**src/rtl/prog_loader.sv**
```systemverilog
// prog_loader: framed byte-stream loader that writes 14-bit words into the 2048-word program RAM
// and holds the CPU in reset until a complete image is in place. Optional checksum byte: PROG_LOADER_CHECKSUM_EN.
module prog_loader #(
    parameter logic [7:0] SYNC_BYTE = 8'hA5
) (
    input  logic        clk,
    input  logic        rst_n,
    input  logic        in_valid,
    input  logic [7:0]  in_data,
    output logic        in_ready,
    output logic        Pram_we,
    output logic [10:0] Pram_addr,
    output logic [13:0] Pram_data,
    output logic        cpu_hold,
    output logic        done,
    output logic        err
);

    // state    | meaning
    // IDLE     | after reset, waiting for the sync byte
    // CNT_HI   | waiting for word-count high byte
    // CNT_LO   | waiting for word-count low byte
    // W_HI     | waiting for instruction high byte
    // W_LO     | waiting for instruction low byte
    // WRITE    | one-cycle RAM write strobe, input stalled
    // CHK      | waiting for checksum byte (checksum builds only)
    // DONE     | image loaded, CPU released; sync restarts
    // ERR      | frame error, CPU held; sync restarts
    localparam logic [3:0] S_IDLE   = 4'd0;
    localparam logic [3:0] S_CNT_HI = 4'd1;
    localparam logic [3:0] S_CNT_LO = 4'd2;
    localparam logic [3:0] S_W_HI   = 4'd3;
    localparam logic [3:0] S_W_LO   = 4'd4;
    localparam logic [3:0] S_WRITE  = 4'd5;
    localparam logic [3:0] S_DONE   = 4'd6;
    localparam logic [3:0] S_ERR    = 4'd7;
`ifdef PROG_LOADER_CHECKSUM_EN
    localparam logic [3:0] S_CHK    = 4'd8;
`endif

    logic [3:0]  state_q, state_d;
    logic [10:0] addr_q, addr_d;
    logic [13:0] data_q, data_d;
    logic        we_q, we_d;
    logic [10:0] remain_q, remain_d;
    logic [2:0]  cnt_hi_q, cnt_hi_d;
    logic [5:0]  w_hi_q, w_hi_d;
    logic        done_q, done_d;
    logic        err_q, err_d;
    logic        hold_q, hold_d;
`ifdef PROG_LOADER_CHECKSUM_EN
    logic [7:0]  csum_q, csum_d;
    logic [7:0]  csum_sum;
`endif

    logic        accept;
    logic        is_sync;
    logic        goto_tail;
    logic [10:0] n_words;

    assign accept   = in_valid && (state_q != S_WRITE);
    assign is_sync  = (in_data == SYNC_BYTE);
    assign n_words  = {cnt_hi_q, in_data};
`ifdef PROG_LOADER_CHECKSUM_EN
    assign csum_sum = csum_q + in_data;
`endif

    always_comb begin
        state_d   = state_q;
        addr_d    = addr_q;
        data_d    = data_q;
        we_d      = 1'b0;
        remain_d  = remain_q;
        cnt_hi_d  = cnt_hi_q;
        w_hi_d    = w_hi_q;
        done_d    = done_q;
        err_d     = err_q;
        hold_d    = hold_q;
        goto_tail = 1'b0;
`ifdef PROG_LOADER_CHECKSUM_EN
        csum_d    = csum_q;
`endif

        case (state_q)
            S_IDLE, S_DONE, S_ERR: begin
                if (accept && is_sync) begin
                    state_d = S_CNT_HI;
                    addr_d  = 11'd0;
                    done_d  = 1'b0;
                    err_d   = 1'b0;
                    hold_d  = 1'b1;
`ifdef PROG_LOADER_CHECKSUM_EN
                    csum_d  = 8'd0;
`endif
                end
            end
            S_CNT_HI: begin
                if (accept) begin
                    cnt_hi_d = in_data[2:0];
`ifdef PROG_LOADER_CHECKSUM_EN
                    csum_d   = csum_sum;
`endif
                    if (in_data[7:3] != 5'd0) begin
                        state_d = S_ERR;
                        err_d   = 1'b1;
                    end else begin
                        state_d = S_CNT_LO;
                    end
                end
            end
            S_CNT_LO: begin
                if (accept) begin
                    remain_d = n_words;
`ifdef PROG_LOADER_CHECKSUM_EN
                    csum_d   = csum_sum;
`endif
                    if (n_words != 11'd0) begin
                        state_d = S_W_HI;
                    end else begin
                        goto_tail = 1'b1;
                    end
                end
            end
            S_W_HI: begin
                if (accept) begin
                    w_hi_d = in_data[5:0];
`ifdef PROG_LOADER_CHECKSUM_EN
                    csum_d = csum_sum;
`endif
                    if (in_data[7:6] != 2'd0) begin
                        state_d = S_ERR;
                        err_d   = 1'b1;
                    end else begin
                        state_d = S_W_LO;
                    end
                end
            end
            S_W_LO: begin
                if (accept) begin
                    data_d  = {w_hi_q, in_data};
                    we_d    = 1'b1;
                    state_d = S_WRITE;
`ifdef PROG_LOADER_CHECKSUM_EN
                    csum_d  = csum_sum;
`endif
                end
            end
            S_WRITE: begin
                // remain_q counts words still to write including this one
                addr_d   = addr_q + 11'd1;
                remain_d = remain_q - 11'd1;
                if (remain_q == 11'd1) begin
                    goto_tail = 1'b1;
                end else begin
                    state_d = S_W_HI;
                end
            end
`ifdef PROG_LOADER_CHECKSUM_EN
            S_CHK: begin
                if (accept) begin
                    if (csum_sum == 8'd0) begin
                        state_d = S_DONE;
                        done_d  = 1'b1;
                        hold_d  = 1'b0;
                    end else begin
                        state_d = S_ERR;
                        err_d   = 1'b1;
                    end
                end
            end
`endif
            default: begin
                state_d = S_IDLE;
            end
        endcase

        if (goto_tail) begin
`ifdef PROG_LOADER_CHECKSUM_EN
            state_d = S_CHK;
`else
            state_d = S_DONE;
            done_d  = 1'b1;
            hold_d  = 1'b0;
`endif
        end
    end

    always_ff @(posedge clk or negedge rst_n) begin
        if (!rst_n) begin
            state_q  <= S_IDLE;
            addr_q   <= 11'd0;
            data_q   <= 14'd0;
            we_q     <= 1'b0;
            remain_q <= 11'd0;
            cnt_hi_q <= 3'd0;
            w_hi_q   <= 6'd0;
            done_q   <= 1'b0;
            err_q    <= 1'b0;
            hold_q   <= 1'b1;
`ifdef PROG_LOADER_CHECKSUM_EN
            csum_q   <= 8'd0;
`endif
        end else begin
            state_q  <= state_d;
            addr_q   <= addr_d;
            data_q   <= data_d;
            we_q     <= we_d;
            remain_q <= remain_d;
            cnt_hi_q <= cnt_hi_d;
            w_hi_q   <= w_hi_d;
            done_q   <= done_d;
            err_q    <= err_d;
            hold_q   <= hold_d;
`ifdef PROG_LOADER_CHECKSUM_EN
            csum_q   <= csum_d;
`endif
        end
    end

    assign in_ready  = (state_q != S_WRITE);
    assign Pram_we   = we_q;
    assign Pram_addr = addr_q;
    assign Pram_data = data_q;
    assign cpu_hold  = hold_q;
    assign done      = done_q;
    assign err       = err_q;

endmodule

```
**config.mk**
```make
export PLATFORM = ihp-sg13g2
export DESIGN_NAME = prog_loader
export DESIGN_NICKNAME = d
export VERILOG_FILES = /design/src/rtl/prog_loader.sv
export SDC_FILE = /design/constraint.sdc
export NUM_CORES = 1
export LEC_CHECK = 0
export ABC_CLOCK_PERIOD_IN_PS = 1600
export BUFFER_PORTS_ARGS = -buffer_cell sg13g2_buf_2
export CORE_ASPECT_RATIO = 2
export CORE_MARGIN = 17
export CORE_UTILIZATION = 40
export CTS_BUF_LIST = sg13g2_buf_8
export CTS_CLUSTER_DIAMETER = 120
export DETAILED_ROUTE_END_ITERATION = 10
export SYNTH_ARGS = -nofsm -noshare
export SYNTH_HDL_FRONTEND = slang
export SYNTH_SLANG_ARGS = --single-unit
```
**constraint.sdc**
```tcl
create_clock -name clk -period 1.6 [get_ports clk]
set_input_delay 0 -clock clk [delete_from_list [all_inputs] [get_ports clk]]
set_output_delay 0 -clock clk [all_outputs]
set_load 0.02 [all_outputs]
```
* Yosys cells after proc, flatten, opt, wreduce, memory -nomap -nowiden
Cells that the tools add are included.
** Operators by class
- Reduce and logical (&&, ||, !) cells :: 20
- Multiplexer cells :: 32
- Eq/ne operators :: 23
- Add/subtract/negate cells :: 2
** Operators by type and width (number)
- $pmux W11 S2 :: 2
- $mux W4 :: 8
- $pmux W4 S6 :: 1
- $mux W11 :: 2
- $ne A3 B3 Y1 const B :: 7
- $eq A4 B3 Y1 const B :: 4
- $mux W1 :: 15
- $ne A2 B2 Y1 const B :: 6
- $reduce_and A2 Y1 :: 6
- $add A11 B1 Y11 const B :: 1
- $eq A11 B1 Y1 const B :: 1
- $reduce_bool A11 Y1 :: 1
- $sub A11 B1 Y11 const B :: 1
- $reduce_bool A2 Y1 :: 5
- $eq A4 B2 Y1 const B :: 2
- $eq A8 B8 Y1 const B :: 1
- $reduce_and A7 Y1 :: 1
- $reduce_and A6 Y1 :: 1
- $reduce_bool A5 Y1 :: 1
- $eq A4 B1 Y1 const B :: 1
- $logic_not A4 Y1 :: 1
- $ne A4 B3 Y1 const B :: 1
- $mux W3 :: 1
- $pmux W1 S3 :: 1
- 5 further kinds :: 6
** Word-level totals
- Input port bits :: 11
- Logic and storage cells :: 87
- Bits in registers :: 53

* Depth between registers and ports, before layout
Gate-level depths: netlist (run 1).
- Word-level depth :: 6
- Depth in mapped cells :: 9
- Gate-level depth less buffers :: 7

* Worst setup path before layout (run 1)
OpenSTA, ideal clock, no wires.
- Path type :: register -> register
- Start :: reg state_q[0]
- End :: reg remain_q[9]
- Period minus slack after synthesis :: 1.199 ns
- Cell stages (with the launch flop) :: 10
- Path slack :: 0.401 ns
- Buffers on the path :: 2
- Arrival :: 1.076 ns
- Library setup time :: 0.123 ns
- Path through :: dfrbpq_1 -> buf_8 -> nor2b_2 -> and2_1 -> buf_8 -> inv_8 -> nor4_2 -> nand3b_1 -> xor2_1 -> a21oi_1
** On the way
- Cells in the longest elaborated chain, start to end :: 4
- Elaborated cells on any way between the ends :: 8
- Classes of those cells :: eq/ne (4); mux (1); reduce/logical (3)
** Ends and longest elaborated chain
- from (decl) :: RTL line 41 : logic [3:0] state_q, state_d;
- from (signal assigned) :: RTL line 204 : state_q <= state_d;
- $ne A4 B3 Y1 :: RTL line 61 : assign accept = in_valid && (state_q != S_WRITE);
- $logic_and A1 B1 Y1 :: RTL line 61
- $ne A2 B2 Y1 (no line)
- $reduce_and A2 Y1 (no line)
- to (signal assigned) :: RTL line 208 : remain_q <= remain_d;
- to (decl) :: RTL line 45 : logic [10:0] remain_q, remain_d;
Parallel ways exist; a longest one is shown, timed or not.
A chain may end at the register's enable or synchronous reset.

* Worst setup path in the final report (run 1)
- Start :: reg state_q[1]
- End :: reg state_q[0]
** On the way
- Cells in the longest elaborated chain, start to end :: 6
- Elaborated cells on any way between the ends :: 24
- Classes of those cells :: eq/ne (15); mux (4); reduce/logical (5)
** Ends and longest elaborated chain
- $ne A4 B3 Y1 :: RTL line 61
- $logic_and A1 B1 Y1 :: RTL line 61
- $mux W1 :: RTL line 112 : if (accept) begin
- $pmux W1 S2 :: RTL line 84 : case (state_q)
- $ne A3 B3 Y1 (no line)
- $reduce_and A7 Y1 (no line)
Parallel ways exist; a longest one is shown, timed or not.

==> impl_metrics.ini, run 1 <==
[cts]
cts.hold.buffers_added = 0
cts_tree = done
cts_resized = 0
clockRootBuffer = buf_8
insertion_delay_ns = 0.18
htree_levels = 3
postCtsSetupBuffers = 0
clockBufferDepth = 2
clock_sinks = 52
numCtsBuffers = 9
clkTransAtPathRegs_ns = 0.03

[setup_path]
crit_fanout = 8
r2r_cells = 7
crit_arrival_ns = 1.37
cp-end-kind = flip-flop
startpoint_type = flip-flop
worstReg2RegEnd = state_q[0]
cp_slowest_stage_delay_ns = 0.25
path_class = flip-flop to flip-flop
cpMaxStageDelayCell = dfrbpq_1
crit_chain = nor2b_2 > and2_1 > inv_8 > nor4_1 > a22oi_1 > nor2b_1 > mux2_1
cpLargestDelayFamily = simple AND/OR/NAND/NOR gates
r2r-start = state_q[1]
r2r_slack_ns = 0.30
crit_buf_inv = 1
worstPathRequired_ns = 1.66

[pwr]
seqPwrFrac_pct = 57.1
vdd_drop_max_mv = 11.12
p_per_area_nw_per_um2 = 861.6
swShare_pct = 27.81
p_sw_uw = 1311
pwr-share-comb_pct = 27.2
p_int_uw = 3402
clkPwrFrac_pct = 15.7
power.leakage_uw = 0.4119
power_uw = 4713

[global_routing]
grt_start_max_net_pins = 9
grt_overflow_total = 0
grt_pass1_vias = 2164
grtUsageTotal_pct = 6.256
antenna_found_initial = 0
grt_pass1_wl_mm = 14.36

[timing]
min_period_ns = 1.304
relSlewSlack_pct = 86.19
fin_crit_sh_pct = 81.52
drv_fanout = 0
rsz0062_at_grt = no
slew_violations = 0
finalSetupTns_ns = 0
setup_viol = 0
fmax_mhz = 766.6
hold_viol_final = 0
tightest_slew_ns = 0.3464
skew_ns = 0.003805

[synth]
synth_cells = 278
yosysSeqAreaShare_pct = 52.92
synth.most_common_cell = dfrbpq_1
syn_nets = 289
synth-seq-cells = 52
ys_top_cells_by_count = dfrbpq_1 (52), o21ai_1 (29), nand2_1 (27)
synth.area.top_cells = dfrbpq_1 (53%), mux2_1 (7.5%), o21ai_1 (5.5%), nand2_1 (4.1%), a21oi_1 (3.4%)
ys.flop_type = dfrbpq_1
synth_top_area_share_pct = 52.92
avgSynthCellArea_um2 = 17.32
ys.warnings.count = 1
synth.distinct_cells = 30
synth.largest_area_cell = dfrbpq_1
synth.cell_area_um2 = 4814

[detailed_routing]
vias = 2163
drt_iter0_drc = 109
wl_per_cell_um = 26.81
wl_metal3_mm = 3.307
metal4_length_um = 233
drt_drc_violations_left = 0
wl_metal2_mm = 5.629
routed_via_density = 6.325
drt-pass1-iter-count = 4
ant_nets = 0
highest_layer = Metal4
wirelength_mm = 9.170

[die]
start_util_pct = 41.20
core-area_um2 = 11680
top_level_ports = 41
die_width_um = 111.6
fp.dieH_um = 189.1
n_tap_cell = 0
dieArea_um2 = 21100
num_rows = 40

[placed_design]
io_buffers = 40
gp_congestion = 0.4661
dpl.hpwl_mm = 7.288

[min_path]
hold_class = input pin to async pin

[cells_and_area]
fin_nets = 351
drive_gt1_share_pct = 16.96
antenna_cells = 0
area_delta_synth_final_pct = 13.65

[status]
outcome = finished clean

[job]
drv_cap = 0
## area by class of cell
type	count	area (µm²)
Sequential cell	52	2547
Inverter	23	137.9
Multi-Input combinational cell	191	2009
Clock buffer	9	212.3
Fill cell	714	6214
Clock inverter	4	21.77
Timing Repair Buffer	63	542.5
## layer usage
metal   GRT usage [%]  up-vias
Metal2          18.38      973
Metal5              0        -
Metal3          7.822       44
Metal4              0        0
Metal1              -     1146
## how the worst max path moves through the flow
stage / from / end / slack [ns] / cells after the start
floorplan: state_q[0] / remain_q[9] / 0.40 / 9
global placement: in_data[6] / state_q[0] / 0.32 / 6
detailed placement: state_q[1] / state_q[0] / 0.29 / 7
CTS: state_q[1] / state_q[0] / 0.28 / 7
global route: state_q[1] / Pram_data[5] / 0.14 / 6
finish: state_q[1] / state_q[0] / 0.30 / 7
## cells by family after synthesis
kind of cell / count (synthesis) / share of synthesized area [%]
simple gates: 106 / 20.28
compound gates: 64 / 13.61
flops: 52 / 52.92
buf+inv: 35 / 5.353
mux: 20 / 7.539
xor+xnor: 1 / 0.3016
## power groups by stage
stage | Clock, µW | Combinational [µW] | Sequential (µW)
2_1_floorplan | 0 | 785 | 2760
3_3_place_gp | 0 | 1270 | 2700
3_5_place_dp | 0 | 1300 | 2710
4_1_cts | 758 | 1300 | 2700
5_1_grt | 803 | 1430 | 2750
6_report | 740 | 1280 | 2690
## layout by cell type, fill, tap and decap left out, types with 3 or more instances in the layout
cell type	n
buf_8	9
nand3_1	11
nor4_1	4
and3_1	5
mux2_1	20
buf_1	19
a22oi_1	3
a221oi_1	9
buf_2	43
nor3_1	3
nor2_1	21
o21ai_1	29
or2_1	5
or3_1	3
and2_1	7
a21oi_1	18
a21o_1	4
nor2b_1	5
inv_1	26
dfrbpq_1	52
nand2_1	27
nand4_1	4
## through the flow
| stage | util [%] | cells | hold WS [ns] | setup slack, ns | area, µm² |
|---|---|---|---|---|---|
| CTS | 46.82 | 342 | 0.03456 | 0.2751 | 5470 |
| global placement | 44.81 | 329 | 0.2160 | 0.3178 | 5236 |
| floorplan | - | 278 | 0.09557 | 0.4012 | 4814 |
| finish | 46.82 | 342 | 0.04236 | 0.2956 | 5470 |
| detailed placement | 44.81 | 329 | 0.2298 | 0.2896 | 5236 |
| global route | 46.82 | 342 | 0.03304 | 0.1434 | 5470 |
## sequential cells by signal, indices dropped and copies added (netlist names), 3 cells and up
name	flops
cnt_hi_q	3
remain_q	11
Pram_addr	11
state_q	3
Pram_data	14
w_hi_q	6
Note: power is estimated with default switching activity, not from simulation.
==> inputs of run 2 (changes only) <==
ABC_AREA = 1   (was unset)
ABC_CLOCK_PERIOD_IN_PS = 1300   (was 1600)
clock period = 1.3 ns   (was 1.6 ns; I/O delays follow)
==> impl_metrics.ini, run 2 <==
[cells_and_area]
largest_register_ffs = 14
post-route-util_pct = 48.47
fin_nets = 386
fin_area_um2 = 5420
layout_common_cells = dfrbpq_1 (52), nand2_1 (52), buf_2 (46), inv_1 (43), o21ai_1 (34)
area_delta_synth_final_pct = 16.86
drive_gt1_share_pct = 18.83
antenna_cells = 0

[status]
outcome = finished clean

[setup_path]
crit_arrival_ns = 1.27
r2r_cells = 8
cp-end-kind = flip-flop
path_class = flip-flop to flip-flop
critPathLaunch = state_q[2]
r2r-start = state_q[2]
worstPathRequired_ns = 1.36
startpoint_type = flip-flop
crit_fanout = 8

[placed_design]
place_area_um2 = 5147
gp_congestion = 0.5123
dpl.hpwl_mm = 7.362
io_buffers = 40

[global_routing]
grt_pass1_wl_mm = 14.46
grt_start_max_net_pins = 9
grtUsageTotal_pct = 6.570
metal4_usage_pct = 0.7827
metal3_usage_pct = 8.421
grt_overflow_total = 0
antenna_found_initial = 0
grt_pass1_vias = 2264
grt_util_metal2_pct = 18.62
grt.busiest_layer = Metal2

[pwr]
power_uw = 6229
swShare_pct = 30.03
seqPwrFrac_pct = 53.7
vdd_drop_max_mv = 12.32
p_sw_uw = 1871
pwr-share-comb_pct = 31.8
p_int_uw = 4358
clkPwrFrac_pct = 14.6
power.leakage_uw = 0.3803
p_per_area_nw_per_um2 = 1149

[die]
core-area_um2 = 11180
start_util_pct = 41.48
top_level_ports = 41
num_rows = 39
dieArea_um2 = 20520
die_width_um = 110.1
n_tap_cell = 0
fp.dieH_um = 186.3

[synth]
synth.area.top_cells = dfrbpq_1 (55%), nand2_1 (8.3%), o21ai_1 (6.7%), nor2_1 (5.5%), inv_1 (4.6%)
syn_nets = 314
yosysSeqAreaShare_pct = 54.93
ys.warnings.count = 1
synth.cell_area_um2 = 4638
synth.most_common_cell = nand2_1
synth_top_area_share_pct = 54.93
synth.distinct_cells = 27
synth_cells = 303
ys_top_cells_by_count = nand2_1 (53), dfrbpq_1 (52), inv_1 (39)
synth.largest_area_cell = dfrbpq_1
avgSynthCellArea_um2 = 15.31
synth-seq-cells = 52
ys.flop_type = dfrbpq_1

[timing]
drv_fanout = 0
slew_violations = 0
skew_ns = 0.004110
rsz0062_at_grt = no
relSlewSlack_pct = 90.99
setup_viol = 0
fmax_mhz = 823.1
tightest_slew_ns = 0.2259
min_period_ns = 1.215
fin_crit_sh_pct = 93.45
hold_viol_final = 0

[cts]
cts.hold.buffers_added = 0
numCtsBuffers = 9
htree_levels = 3
clock_sinks = 52
clockBufferDepth = 2
clockRootBuffer = buf_8
clkTransAtPathRegs_ns = 0.03
insertion_delay_ns = 0.18
cts_tree = done

[min_path]
holdPathStages = 3
hp-start = in_data[6]
hold_class = input pin to flip-flop

[detailed_routing]
ant_nets = 0
drt_drc_violations_left = 0
wl_per_cell_um = 24.06
vias = 2269
wirelength_mm = 9.071
drt-pass1-iter-count = 4
routed_via_density = 6.019
drt_iter0_drc = 216

[job]
drv_cap = 0
==> run 2: cell families (layout without fill, tap and decap cells) <==
logic type	count (synthesis)	in the layout	share of synthesized area, %
muxes	6	6	2.347
AOI/OAI and AO/OA	61	61	12.32
and+or+nand+nor	136	136	24.02
buffers and inverters	47	121	6.064
xor gates and xnor gates	1	1	0.3130
DFF	52	52	54.93
==> run 2: worst max-delay path: stages, from the launching register on <==
cell	delay, ns
dfrbpq_1	0.21
inv_1	0.05
nor2_2	0.08
inv_1	0.06
nor2_1	0.09
inv_1	0.08
nor2_2	0.11
buf_1	0.21
mux2_1	0.20
==> run 2: final timing paths <==
check | end | slack (ns)
max | Pram_data[8] | 0.09
max in group asynchronous | Pram_addr[8] | 0.78
min reg2reg | err | 0.29
max reg2reg | Pram_data[8] | 0.09
min | Pram_data[6] | 0.05
min in group asynchronous | Pram_data[2] | 0.07
==> run 2: area by class of cell <==
class	count	area, µm²
Timing Repair Buffer	68	591.5
Multi-Input combinational cell	204	1827
Clock buffer	9	212.3
Fill cell	689	5761
Sequential cell	52	2547
Clock inverter	4	21.77
Inverter	40	219.5
==> run 2: power groups by stage <==
| stage | Combinational, µW | Sequential [µW] | Clock, µW |
|---|---|---|---|
| floorplan | 1130 | 3470 | 0 |
| global placement | 1940 | 3350 | 0 |
| global route | 2220 | 3390 | 1000 |
| detailed placement | 1980 | 3360 | 0 |
| finish | 1980 | 3340 | 909 |
| CTS | 1980 | 3340 | 933 |
==> run 2: repair_timing <==
item,4_1_cts,5_1_grt
setup buffers,1,0
hold endpoints to repair,0,0
gates cloned,0,0
setup endpoints to repair,3,20
pin swaps,1,1
gates resized for setup,0,7
==> run 2: metal layers <==
metal   wire, µm  up-vias  share of wire [%]
Metal5         0        -                  0
Metal4       635        0                7.0
Metal2      4981     1017                 55
Metal1         -     1181                  -
Metal3      3454       71                 38
==> run 2: metrics by stage <==
stage               setup TNS, ns  hold WS (ns)  instances  setup WS [ns]
floorplan                       0       0.09701        303         0.1467
global placement                0        0.2311        363       0.008590
detailed placement        -0.1615        0.2365        363       -0.06069
CTS                             0       0.04168        377        0.02670
global route                    0       0.05407        377       0.004432
finish                          0       0.05267        377        0.08512
==> inputs of run 3 (changes only) <==
ABC_CLOCK_PERIOD_IN_PS = 1100   (was 1300)
clock period = 1.1 ns   (was 1.3 ns; I/O delays follow)
==> impl_metrics.ini, run 3 (synthesized netlist as in run 2, its figures left out) <==
[status]
outcome = finished with violations
violations = setup timing

[placed_design]
dpl.hpwl_mm = 7.632
io_buffers = 40
dp_cells = 409
gp_congestion = 0.4997
place_area_um2 = 5530

[timing]
finalSetupTns_ns = -0.03060
relSlewSlack_pct = 91.20
slew_violations = 0
skew_ns = 0.003955
hold_viol_final = 0
setup_ws_ns = -0.01243
tightest_slew_ns = 0.2206
setup_viol = 7
fmax_mhz = 898.9
drv_fanout = 0
rsz0062_at_grt = yes
min_period_ns = 1.112
fin_crit_sh_pct = 101.1

[cts]
clockRootBuffer = buf_8
numCtsBuffers = 9
clock_sinks = 52
cts.hold.buffers_added = 0
clkTransAtPathRegs_ns = 0.03
insertion_delay_ns = 0.18
cts_tree = done
clockBufferDepth = 2
htree_levels = 3

[setup_path]
cp-end-kind = flip-flop
r2r_slack_ns = -0.01
worstPathRequired_ns = 1.16
path_class = flip-flop to flip-flop
r2r-start = state_q[2]
r2r_cells = 12
worstReg2RegEnd = err
startpoint_type = flip-flop
crit_fanout = 4
crit_arrival_ns = 1.17

[cells_and_area]
antenna_cells = 0
mostFrequentLayoutCell = buf_1
largest_register_ffs = 14
fillers = 651
regArea_um2 = 2555
area_delta_synth_final_pct = 31.77
fin_area_um2 = 6111
multi_input_area_um2 = 1934
post-route-util_pct = 54.66
drive_gt1_share_pct = 28.02
layout_common_cells = buf_1 (66), buf_2 (52), dfrbpq_1 (48), nand2_1 (45), inv_1 (37)
layout.cells.non_filler = 439
fin_nets = 445

[detailed_routing]
vias = 2482
ant_nets = 0
wl_metal3_mm = 3.470
wirelength_mm = 9.880
wl_metal2_mm = 5.872
drt_iter0_drc = 176
metal4_length_um = 538
drt_drc_violations_left = 0
routed_via_density = 5.654
drt-pass1-iter-count = 4
wl_per_cell_um = 22.51

[die]
n_tap_cell = 0
die_width_um = 110.1
num_rows = 39
top_level_ports = 41
core-area_um2 = 11180
fp.dieH_um = 186.3
dieArea_um2 = 20520
start_util_pct = 41.48

[global_routing]
antenna_found_initial = 0
grt_start_max_net_pins = 9
grt_overflow_total = 0
grtUsageTotal_pct = 6.792
grt_pass1_wl_mm = 15.24
grt_pass1_vias = 2435

[pwr]
p_int_uw = 5589
swShare_pct = 30.56
p_per_area_nw_per_um2 = 1317
vdd_drop_max_mv = 25.29
p_sw_uw = 2459
clkPwrFrac_pct = 13.7
power.leakage_uw = 0.3478
pwr-share-comb_pct = 37.3
power_uw = 8048
seqPwrFrac_pct = 49.0

[min_path]
hold_class = input pin to async pin

[job]
drv_cap = 0
run 3: power groups by stage:
| stage | combinational, µW | clock (µW) | sequential [µW] |
|---|---|---|---|
| after floorplan | 1340 | 0 | 4110 |
| after global placement | 2600 | 0 | 3930 |
| after detailed placement | 2640 | 0 | 3940 |
| after CTS | 2750 | 1130 | 3920 |
| after global routing | 3340 | 1200 | 4000 |
| final | 3000 | 1100 | 3940 |
run 3: per-layer routing:
layer / global-route usage [%] / part of all wire (%) / up-vias
Metal1: - / - / 1308
Metal2: 20.37 / 59 / 1095
Metal3: 8.333 / 35 / 79
Metal4: 0.1898 / 5.4 / 0
Metal5: 0 / 0 / -
run 3: worst max-delay path by stage:
stage               slack (ns)          from            end
global placement         -0.13    state_q[2]   Pram_addr[9]
CTS                      -0.04    state_q[2]            err
finish                   -0.01    state_q[2]            err
detailed placement       -0.12    state_q[2]   Pram_addr[9]
floorplan                0.002  Pram_addr[2]  Pram_addr[10]
global route              -0.1    state_q[2]   Pram_data[5]
run 3: per-stage QoR:
step	setup WS [ns]	hold slack, ns
after global routing	-0.09787	0.05088
after detailed placement	-0.1184	0.2355
after floorplan	0.001996	0.09701
after CTS	-0.04229	0.04385
after global placement	-0.1251	0.2371
final	-0.01243	0.05836
run 3: worst max-delay path, stage by stage, from the launching register on:
cell,delay [ns]
dfrbpq_1,0.19
inv_2,0.03
nor2_2,0.07
nand2_2,0.09
nor2_2,0.07
nand3_1,0.08
buf_4,0.10
nand3_1,0.05
nand2_2,0.06
buf_2,0.09
nand2b_1,0.10
nand2_2,0.04
nand2_1,0.04
run 3: what timing repair did:
action / CTS / global route
setup endpoints to repair: 29 / 49
gates resized for setup: 11 / 48
pin swaps: 3 / 9
setup buffers: 5 / 9
run 3: area by class of cell:
cell class                      instances  area share, %
Timing Repair Buffer                  127          18.59
Clock buffer                            9          3.474
Clock inverter                          7         0.6235
Inverter                               40          3.860
Sequential cell                        52          41.81
Multi-Input combinational cell        204          31.65
